$ cat src/rtl/gray_conv_arbiter_if.sv
// rtl/gray_conv_arbiter_if.sv - requester/consumer bundle for the shared Gray converter
interface gray_conv_arbiter_if #(
  parameter int WIDTH = 4,
  parameter int CNT_W = 8
);
  logic             req0_valid;
  logic [WIDTH-1:0] req0_bin;
  logic             req0_ready;
  logic             req1_valid;
  logic [WIDTH-1:0] req1_bin;
  logic             req1_ready;
  logic             out_valid;
  logic [WIDTH-1:0] out_gray;
  logic             out_id;
  logic             out_ready;
  logic [CNT_W-1:0] conv_count;

  modport master (
    output req0_valid, req0_bin, req1_valid, req1_bin, out_ready,
    input  req0_ready, req1_ready, out_valid, out_gray, out_id, conv_count
  );

  modport slave (
    input  req0_valid, req0_bin, req1_valid, req1_bin, out_ready,
    output req0_ready, req1_ready, out_valid, out_gray, out_id, conv_count
  );
endinterface

$ cat src/rtl/gray_conv_arbiter.sv
// rtl/gray_conv_arbiter.sv - two-requester round-robin front end to one binary-to-Gray converter
module gray_conv_arbiter #(
  parameter int WIDTH = 4,
  parameter int CNT_W = 8
) (
  input  logic                 clk,
  input  logic                 rst,
  gray_conv_arbiter_if.slave   bus
);

  typedef enum logic {EMPTY = 1'b0, FULL = 1'b1} state_t;

  state_t           state_q, state_d;
  logic [WIDTH-1:0] out_gray_q, out_gray_d;
  logic             out_id_q, out_id_d;
  logic             last_grant_q, last_grant_d;
  logic [CNT_W-1:0] conv_count_q, conv_count_d;

  logic             slot_free;
  logic             grant;
  logic             accept;
  logic             deliver;
  logic [WIDTH-1:0] sel_bin;

  // Round-robin arbitration; a lone requester wins outright, a tie goes to the one not served last
  always_comb begin
    slot_free = (state_q == EMPTY) | bus.out_ready;
    if (bus.req0_valid & bus.req1_valid) begin
      grant = ~last_grant_q;
    end else begin
      grant = bus.req1_valid;
    end
    accept  = slot_free & (bus.req0_valid | bus.req1_valid);
    deliver = (state_q == FULL) & bus.out_ready;
    sel_bin = grant ? bus.req1_bin : bus.req0_bin;
  end

  // Control state register: EMPTY/FULL mirrors out_valid
  always_ff @(posedge clk) begin
    if (rst) begin
      state_q <= EMPTY;
    end else begin
      state_q <= state_d;
    end
  end

  // Next state: fill on accept, empty only on a drain that is not refilled the same cycle
  always_comb begin
    state_d = state_q;
    case (state_q)
      EMPTY:   if (accept) state_d = FULL;
      FULL:    if (deliver & ~accept) state_d = EMPTY;
      default: state_d = EMPTY;
    endcase
  end

  // Datapath next values: convert the winner's operand, remember who won, count deliveries
  always_comb begin
    out_gray_d   = out_gray_q;
    out_id_d     = out_id_q;
    last_grant_d = last_grant_q;
    conv_count_d = conv_count_q + CNT_W'(deliver);
    if (accept) begin
      out_gray_d   = sel_bin ^ (sel_bin >> 1);
      out_id_d     = grant;
      last_grant_d = grant;
    end
  end

  // Datapath registers; last_grant resets to 1 so requester 0 wins the first tie
  always_ff @(posedge clk) begin
    if (rst) begin
      out_gray_q   <= '0;
      out_id_q     <= 1'b0;
      last_grant_q <= 1'b1;
      conv_count_q <= '0;
    end else begin
      out_gray_q   <= out_gray_d;
      out_id_q     <= out_id_d;
      last_grant_q <= last_grant_d;
      conv_count_q <= conv_count_d;
    end
  end

  // Outputs: readies are combinational from the grant, result fields come straight from flops
  always_comb begin
    bus.req0_ready = slot_free & bus.req0_valid & ~grant;
    bus.req1_ready = slot_free & bus.req1_valid & grant;
    bus.out_valid  = (state_q == FULL);
    bus.out_gray   = out_gray_q;
    bus.out_id     = out_id_q;
    bus.conv_count = conv_count_q;
  end

endmodule

$ cat src/flat_wrapper.sv
// flat-port wrapper written by rule: the top's interface ports become plain ports
module gray_conv_arbiter_flat 
#(
  parameter int WIDTH = 4,
  parameter int CNT_W = 8
)
  (clk, rst, bus_req0_valid, bus_req0_bin, bus_req1_valid, bus_req1_bin, bus_out_ready, bus_req0_ready, bus_req1_ready, bus_out_valid, bus_out_gray, bus_out_id, bus_conv_count);
  gray_conv_arbiter_if #(.WIDTH(WIDTH), .CNT_W(CNT_W)) bus_i ();
  input  logic clk;
  input  logic rst;
  input wire logic [$bits(bus_i.req0_valid)-1:0] bus_req0_valid;
  input wire logic [$bits(bus_i.req0_bin)-1:0] bus_req0_bin;
  input wire logic [$bits(bus_i.req1_valid)-1:0] bus_req1_valid;
  input wire logic [$bits(bus_i.req1_bin)-1:0] bus_req1_bin;
  input wire logic [$bits(bus_i.out_ready)-1:0] bus_out_ready;
  output wire logic [$bits(bus_i.req0_ready)-1:0] bus_req0_ready;
  output wire logic [$bits(bus_i.req1_ready)-1:0] bus_req1_ready;
  output wire logic [$bits(bus_i.out_valid)-1:0] bus_out_valid;
  output wire logic [$bits(bus_i.out_gray)-1:0] bus_out_gray;
  output wire logic [$bits(bus_i.out_id)-1:0] bus_out_id;
  output wire logic [$bits(bus_i.conv_count)-1:0] bus_conv_count;
  assign bus_i.req0_valid = bus_req0_valid;
  assign bus_i.req0_bin = bus_req0_bin;
  assign bus_i.req1_valid = bus_req1_valid;
  assign bus_i.req1_bin = bus_req1_bin;
  assign bus_i.out_ready = bus_out_ready;
  assign bus_req0_ready = bus_i.req0_ready;
  assign bus_req1_ready = bus_i.req1_ready;
  assign bus_out_valid = bus_i.out_valid;
  assign bus_out_gray = bus_i.out_gray;
  assign bus_out_id = bus_i.out_id;
  assign bus_conv_count = bus_i.conv_count;
  gray_conv_arbiter #(.WIDTH(WIDTH), .CNT_W(CNT_W)) u_core (.clk(clk), .rst(rst), .bus(bus_i));
endmodule
$ cat config.mk
export PLATFORM = asap7
export DESIGN_NAME = gray_conv_arbiter_flat
export DESIGN_NICKNAME = d
export VERILOG_FILES = /design/src/rtl/gray_conv_arbiter_if.sv /design/src/rtl/gray_conv_arbiter.sv /design/src/flat_wrapper.sv
export SDC_FILE = /design/constraint.sdc
export NUM_CORES = 1
export LEC_CHECK = 0
export BUFFER_PORTS_ARGS = -buffer_cell BUFx2_ASAP7_75t_R
export CAP_MARGIN = 20
export CELL_PAD_IN_SITES_DETAIL_PLACEMENT = 1
export CELL_PAD_IN_SITES_GLOBAL_PLACEMENT = 1
export CORE_MARGIN = 0.5
export CORE_UTILIZATION = 41
export CORNER = WC
export CTS_CLUSTER_SIZE = 28
export DETAILED_ROUTE_END_ITERATION = 16
export PLACE_DENSITY = 0.82
export SLEW_MARGIN = 0
export SYNTH_ARGS = -nofsm -noshare
export SYNTH_HDL_FRONTEND = slang
export SYNTH_SLANG_ARGS = --single-unit
$ cat constraint.sdc
# times in ps, capacitances in fF
create_clock -name clk -period 875 [get_ports clk]
set_input_delay 43.75 -clock clk [delete_from_list [all_inputs] [get_ports clk]]
set_output_delay 43.75 -clock clk [all_outputs]
set_load 1 [all_outputs]
Word-level counts from Yosys, hierarchy flattened
Cells that the tools add are included.
- register bits: 15
- input bits: 13
- output and inout port bits: 16
- word-level logic and storage cells: 26
- add/subtract/negate cells: 1
- mux-type cells: 5
- bitwise logic cells: 15
- operator list (cell ; number):
    $add 8x1->8 ; 1
    $and 1x1->1 ; 8
    $mux 4 ; 1
    $not 1->1 ; 4
    $xor 4x3->4 ; 1
    $mux 1 ; 3
    $or 1x1->1 ; 2
    $pmux 1 s2 ; 1

Logic depth before layout (Yosys ltp)
Gate-level depths: netlist of the first run.
- depth in word-level cells: 7
- gate-level depth with buffers: 5
- gate-level depth less buffers: 4

Worst setup path after synthesis of the first run
Ideal clock, no wire load.
- path type: reg2reg
- from: reg u_core.conv_count_q[2], in the netlist u_core.bus.conv_count[2]
- to: reg u_core.conv_count_q[7], in the netlist u_core.bus.conv_count[7]
- setup time: 8.4 ps
- arrival time: 305.3 ps
- data required time: 866.6 ps
- slack: 561.3 ps
- cell stages (with the launch flop): 5
- buffers on the path: 0
- cells stage by stage: DFFHQNx1 OR3x1 OR4x1 OR4x1 AND3x2
- longest elaborated chain between the ends: 1
- RTL lines (what ; line ; RTL):
    start: declaration ; gray_conv_arbiter.sv:17 ; logic [CNT_W-1:0] conv_count_q, conv_count_d;
    start signal: assignment ; gray_conv_arbiter.sv:81 ; conv_count_q <= conv_count_d;
    $add 8x1->8 ; gray_conv_arbiter.sv:62 ; conv_count_d = conv_count_q + CNT_W'(deliver);
No other way between the ends.
A chain may end at the register's enable or synchronous reset.

Worst setup path in the final report of the first run
- from: reg u_core.state_q, in the netlist u_core.bus.out_valid
- to: out bus_req1_ready
- longest elaborated chain between the ends: 4
- RTL lines (what ; line ; RTL):
    start: declaration ; gray_conv_arbiter.sv:13 ; state_t state_q, state_d;
    start signal: assignment ; gray_conv_arbiter.sv:43 ; state_q <= state_d;
    $not 1->1 ; gray_conv_arbiter.sv:27 ; slot_free = (state_q == EMPTY) | bus.out_ready;
    $or 1x1->1 ; gray_conv_arbiter.sv:27 ;
    $and 1x1->1 (2 in a row) ; gray_conv_arbiter.sv:88 ; bus.req1_ready = slot_free & bus.req1_valid & grant;
    end: declaration ; flat_wrapper.sv:17 ; output wire logic [$bits(bus_i.req1_ready)-1:0] bus_req1_ready;
No other way between the ends.

==> results of run 1 <==
## kinds of logic after synthesis
group                     count (synthesis)
and+or+nand+nor                          25
DFF                                      15
buffers and inverters                    20
xor gates and xnor gates                  7
AOI/OAI and AO/OA                        29
## layout by cell type, fill, tap and decap left out
master	Yosys	final
NAND2x1	2	2
INVx2	1	1
XNOR2x2	7	7
OR3x1	4	4
OA21x2	4	4
AND4x1	1	1
AND3x1	4	4
NOR3x1	1	1
OR4x1	3	3
DFFHQNx1	15	15
NOR2x1	4	4
OAI21x1	2	2
AND2x2	2	2
AND3x2	2	2
OA211x2	7	7
INVx1	16	16
BUFx2	3	33
AOI21x1	4	4
OR2x2	2	2
AO21x1	12	12
## power groups by stage
stage | Combinational (mW) | Sequential, mW | Clock (mW)
global placement | 0.00738 | 0.0182 | 0
detailed placement | 0.00747 | 0.0182 | 0
global route | 0.00793 | 0.0176 | 0.00932
floorplan | 0.00520 | 0.0181 | 0
finish | 0.00748 | 0.0176 | 0.00845
CTS | 0.00755 | 0.0176 | 0.00869
## cell usage after synthesis (all sizes together) (3+ instances only)
master	instances
OA21	4
AND3	6
NOR2	4
INV	17
AOI21	4
AO21	12
OA211	7
XNOR2	7
OR4	3
DFFHQN	15
OR3	4
BUF	3
## layout make-up
cell class                 count  area [um^2]
tap                           38         1.11
clock buffer                   4        0.292
inverter                      17        0.758
timing repair buffer          29         2.11
fill                         214         12.1
multi-input combinational     61         6.44
sequential                    15         4.37
## critical path: cells and delay by family (launching register included)
kind	cells	cell delay, ps
simple gates	1	52
compound gates	1	64
buf+inv	1	34
flops	1	101
## state kept, by name, summed over array words and instances, names as in the netlist
register and flops:
u_core.bus.out_valid 1, u_core.bus.out_gray 4, u_core.bus.conv_count 8, u_core.last_grant_q 1
u_core.bus.out_id 1
## metal layers
layer,up-vias,track usage [%],wire length (um)
M5,0,3.68,11
M6,0,0,0
M7,-,0,0
M4,22,2.25,16
M3,59,12.9,99
M1,382,-,-
M2,469,16.9,86
## path summary, 6_finish.rpt
kind | from | end | slack (ps) | cells past startpoint
worst max-delay path | u_core.bus.out_valid | bus_req1_ready | 516 | 3
worst min-delay path | bus_req0_valid | u_core.bus.out_valid | 22 | 3
worst max register to register | u_core.bus.conv_count[2] | u_core.bus.conv_count[7] | 543 | 4
worst min register to register | u_core.bus.out_gray[1] | u_core.bus.out_gray[1] | 98 | 2
==> flow_summary.json, run 1 <==
{
  "synth_comb_area_leader": "compound AO/OA/AOI/OAI gates",
  "final_area_um2": 15.1,
  "start_util_pct": 43.4,
  "p_seq_share_pct": 52.5,
  "status": "finished, final reports clean",
  "cp.arrival_ps": 315,
  "place_congestion": 0.481,
  "rows": 19,
  "critPathMaxStageDelay_ps": 101,
  "postCtsSetupBuffers": 0,
  "grt_pass1_wl_um": 385,
  "synth_xor_area_share_pct": 9.52,
  "intPower_uw": 24.6,
  "holdCritPathClass": "in2reg",
  "syn_nets": 109,
  "cp-start-kind": "flop",
  "antennaDiodeCount": 0,
  "totalPowerFinal_uw": 33.5,
  "dp_cells": 159,
  "synthAdderAreaFrac_pct": 0,
  "grt-ovfl-total": 0,
  "drive_gt1_share_pct": 46.0,
  "cts.htree.levels": 1,
  "drtIter0Drc": 7,
  "cts_tree": "done",
  "ir_worst_vdd_mv": 0.895,
  "dr.pass1.iters": 2,
  "end_kind": "output port",
  "cp.required_ps": 831,
  "tightest_slew_ps": 103,
  "wire_per_inst_um": 1.30,
  "die_h_um": 6.36,
  "cts_hold_buf": 1,
  "rsz0062_at_grt": "no",
  "vias": 932,
  "max_slew_margin_pct": 67.7,
  "synth_compound_area_share_pct": 25.2,
  "synth_top_flop_cell": "DFFHQNx1",
  "synth_warnings": 1,
  "cts.repair.resized": 0,
  "crit_chain": "OR2x2, OA211x2, BUFx2",
  "cts_root_buf": "BUFx2",
  "period_needed_ps": 359,
  "grt_usage_pct": 7.21,
  "final-max-slew-violation-count": 0,
  "die_area_um2": 40.5,
  "io_buffers": 28,
  "antenna_left": 0,
  "finalClockSkew_ps": 4.66,
  "timing.hold.ws_ps": 22.4,
  "ioPinCount": 29,
  "cap_violations": 0,
  "p_per_area_nw_per_um2": 2220,
  "seq_area_frac_synth_pct": 37.1,
  "ys_async_sr_fraction_pct": 0,
  "preCtsSetupSlack_ps": 549,
  "synthTopCellsByArea": "DFFHQNx1, XNOR2x2, AO21x1, OA211x2, INVx1",
  "synth_cells": 96,
  "syn_area_per_cell_um2": 0.123,
  "layoutNonFillerInstCount": 164,
  "fin_crit_sh_pct": 41.0,
  "synthSimpleGateAreaFrac_pct": 19.9,
  "crit_type": "reg2out",
  "combPwrFrac_pct": 22.3,
  "finalSetupViolCount": 0,
  "setup_tns_ps": 0,
  "power.switching_uw": 8.73,
  "swShare_pct": 26.0,
  "ys_seq_elements": 15,
  "cp_max_fo": 4,
  "setup_ws_ps": 516,
  "final_nets": 140,
  "via_per_inst": 5.68,
  "fin_util_pct": 55.6,
  "cts.sink_count": 15,
  "cts.clk_slew.worst_paths_ps": 40,
  "drc": 0,
  "clk_path_buf_depth": 2,
  "clkPwrFrac_pct": 25.2,
  "cts_inserted_buffers": 3,
  "syn_area_um2": 11.8,
  "grt_max_degree": 11,
  "leakagePower_nw": 179,
  "cp_slowest_cell": "DFFHQNx1",
  "core_area_um2": 27.1,
  "clock.fmax_ghz": 2.79,
  "synthDominantCellAreaShare_pct": 37.1,
  "place_hpwl_um": 181,
  "grt_pass1_vias": 969,
  "clock_latency_ps": 63,
  "hold_viol": 0,
  "placed_area_um2": 14.7,
  "ys_types": 20,
  "yosysTopAreaCell": "DFFHQNx1",
  "syn2layout_area_growth_pct": 27.9,
  "wl_um": 213,
  "die_x_um": 6.36
}
No activity file was read; power rests on OpenSTA's default activity.
==> run 2, diff against run 1 <==
- CORE_UTILIZATION: 41 -> 38
- PLACE_DENSITY: 0.82 -> 0.77
- clock period: 875 -> 375 ps (I/O delays scaled with it)
==> run 2 against run 1 <==
Against the previous run: critical path depth stayed put; design area is 2.3% higher; clock power is 130% higher; count of clock-buffer cells in the layout stayed put; combinational power is 130% higher; global-route usage is 0.41 points lower; first-iteration DRC count is 57% higher; final cell count is 3.7% higher; setup slack worse by 480 ps; wire length is 2.3% higher; worst hold slack worse by 6.5 ps; register-to-register slack worse by 490 ps; critical endpoint unchanged; largest power group unchanged; highest routed layer unchanged.
==> flow_summary.json, run 2 (same netlist as run 1, synthesis figures left out) <==
{
  "vias": 914,
  "status": "finished, final reports clean",
  "final_common_cell": "BUFx2",
  "cts.sink_count": 15,
  "path_delay_family": "flip-flops",
  "antenna_left": 0,
  "cts.clk_slew.worst_paths_ps": 41,
  "final-max-slew-violation-count": 0,
  "final_cell_mix": "BUFx2, INVx1, DFFHQNx1, AO21x1",
  "holdCritPathClass": "in2reg",
  "register_area_um2": 4.37,
  "setup_tns_ps": 0,
  "core_area_um2": 29.7,
  "rsz0062_at_grt": "no",
  "rows": 20,
  "timing.hold.ws_ps": 15.9,
  "wl_um": 218,
  "hold_viol": 0,
  "place_hpwl_um": 186,
  "largest_reg_flops": 8,
  "multiInputGateArea_um2": 6.44,
  "die_area_um2": 43.2,
  "cts_inserted_buffers": 3,
  "tightest_slew_ps": 97.9,
  "drive_gt1_share_pct": 47.7,
  "syn2layout_area_growth_pct": 30.9,
  "die_x_um": 6.57,
  "grt_max_degree": 11,
  "drc": 0,
  "place_congestion": 0.480,
  "p_per_area_nw_per_um2": 5070,
  "ioPinCount": 29,
  "ir_worst_vdd_mv": 3.16,
  "cts_tree": "done",
  "cp.arrival_ps": 317,
  "cts.repair.resized": 0,
  "path_buf_inv": 1,
  "grt-ovfl-total": 0,
  "final_nets": 144,
  "end_kind": "output port",
  "crit_type": "reg2out",
  "finalClockSkew_ps": 5.19,
  "max_slew_margin_pct": 69.4,
  "cap_violations": 0,
  "dr.pass1.iters": 3,
  "drtIter0Drc": 11,
  "postCtsSetupBuffers": 0,
  "grt_usage_pct": 6.80,
  "crit_chain": "OR2x2, OA211x2, BUFx2",
  "grt_pass1_vias": 948,
  "cts_root_buf": "BUFx2",
  "cts.htree.levels": 1,
  "critPathMaxStageDelay_ps": 102,
  "clock_latency_ps": 62,
  "via_per_inst": 5.38,
  "cp-start-kind": "flop",
  "cp_max_fo": 4,
  "antennaDiodeCount": 0,
  "start_util_pct": 39.7,
  "io_buffers": 28,
  "grt_pass1_wl_um": 378,
  "cp_slowest_cell": "DFFHQNx1",
  "period_needed_ps": 336,
  "wire_per_inst_um": 1.28,
  "clock.fmax_ghz": 2.98,
  "fin_util_pct": 51.9,
  "totalPowerFinal_uw": 78.2,
  "clk_path_buf_depth": 2,
  "cp.required_ps": 356,
  "leakagePower_nw": 184,
  "num-fill-cells": 229,
  "die_h_um": 6.57,
  "cts_hold_buf": 2,
  "fin_crit_sh_pct": 89.6,
  "finalSetupViolCount": 0
}
-- run 2: changes by cell type in the layout (fill, tap and decap cells not counted), sizes merged --
cell  change
BUF       +4
-- run 2: layout make-up --
cell class | instances | area share [%]
Multi-Input combinational cell | 61 | 41.7
Sequential cell | 15 | 28.3
Inverter | 17 | 4.91
Clock buffer | 4 | 1.89
Tap cell | 40 | 7.55
Timing Repair Buffer | 33 | 15.6
-- run 2: power breakdown --
| group | internal, mW | total, mW | switching, mW |
|---|---|---|---|
| clock network | 0.00843 | 0.0198 | 0.0113 |
| registers | 0.0394 | 0.0410 | 0.00156 |
| logic | 0.00979 | 0.0175 | 0.00757 |
-- run 2: routing by layer --
layer / wire (um) / global-route usage [%] / share of wire, % / up-vias
M1: - / - / - / 390
M2: 92 / 15.6 / 42 / 472
M3: 104 / 13.1 / 48 / 37
M4: 13 / 2.18 / 6.0 / 15
M5: 8 / 2.55 / 3.7 / 0
M6: 0 / 0 / 0 / 0
M7: 0 / 0 / 0 / -
-- run 2: per-stage QoR --
stage	instances	cell area [um^2]	setup slack (ps)
global placement	164	15.0	62.0
floorplan	96	11.8	61.3
CTS	170	15.4	38.5
global route	170	15.4	30.9
finish	170	15.4	39.2
detailed placement	164	15.0	56.0
-- run 2: worst paths after layout --
check,from,to,slack [ps],cells past startpoint
min reg2reg,u_core.bus.out_gray[0],u_core.bus.out_gray[0],99,2
max,u_core.bus.out_valid,bus_req1_ready,39,3
max reg2reg,u_core.bus.out_valid,u_core.bus.conv_count[3],57,4
min,bus_out_ready,u_core.bus.conv_count[1],16,3
-- run 2: worst reg2reg max path, delay by kind of cell, from the launching register on --
| kind | cells | stage delay [ps] |
|---|---|---|
| flops | 1 | 102 |
| xor+xnor | 1 | 49 |
| simple gates | 3 | 152 |
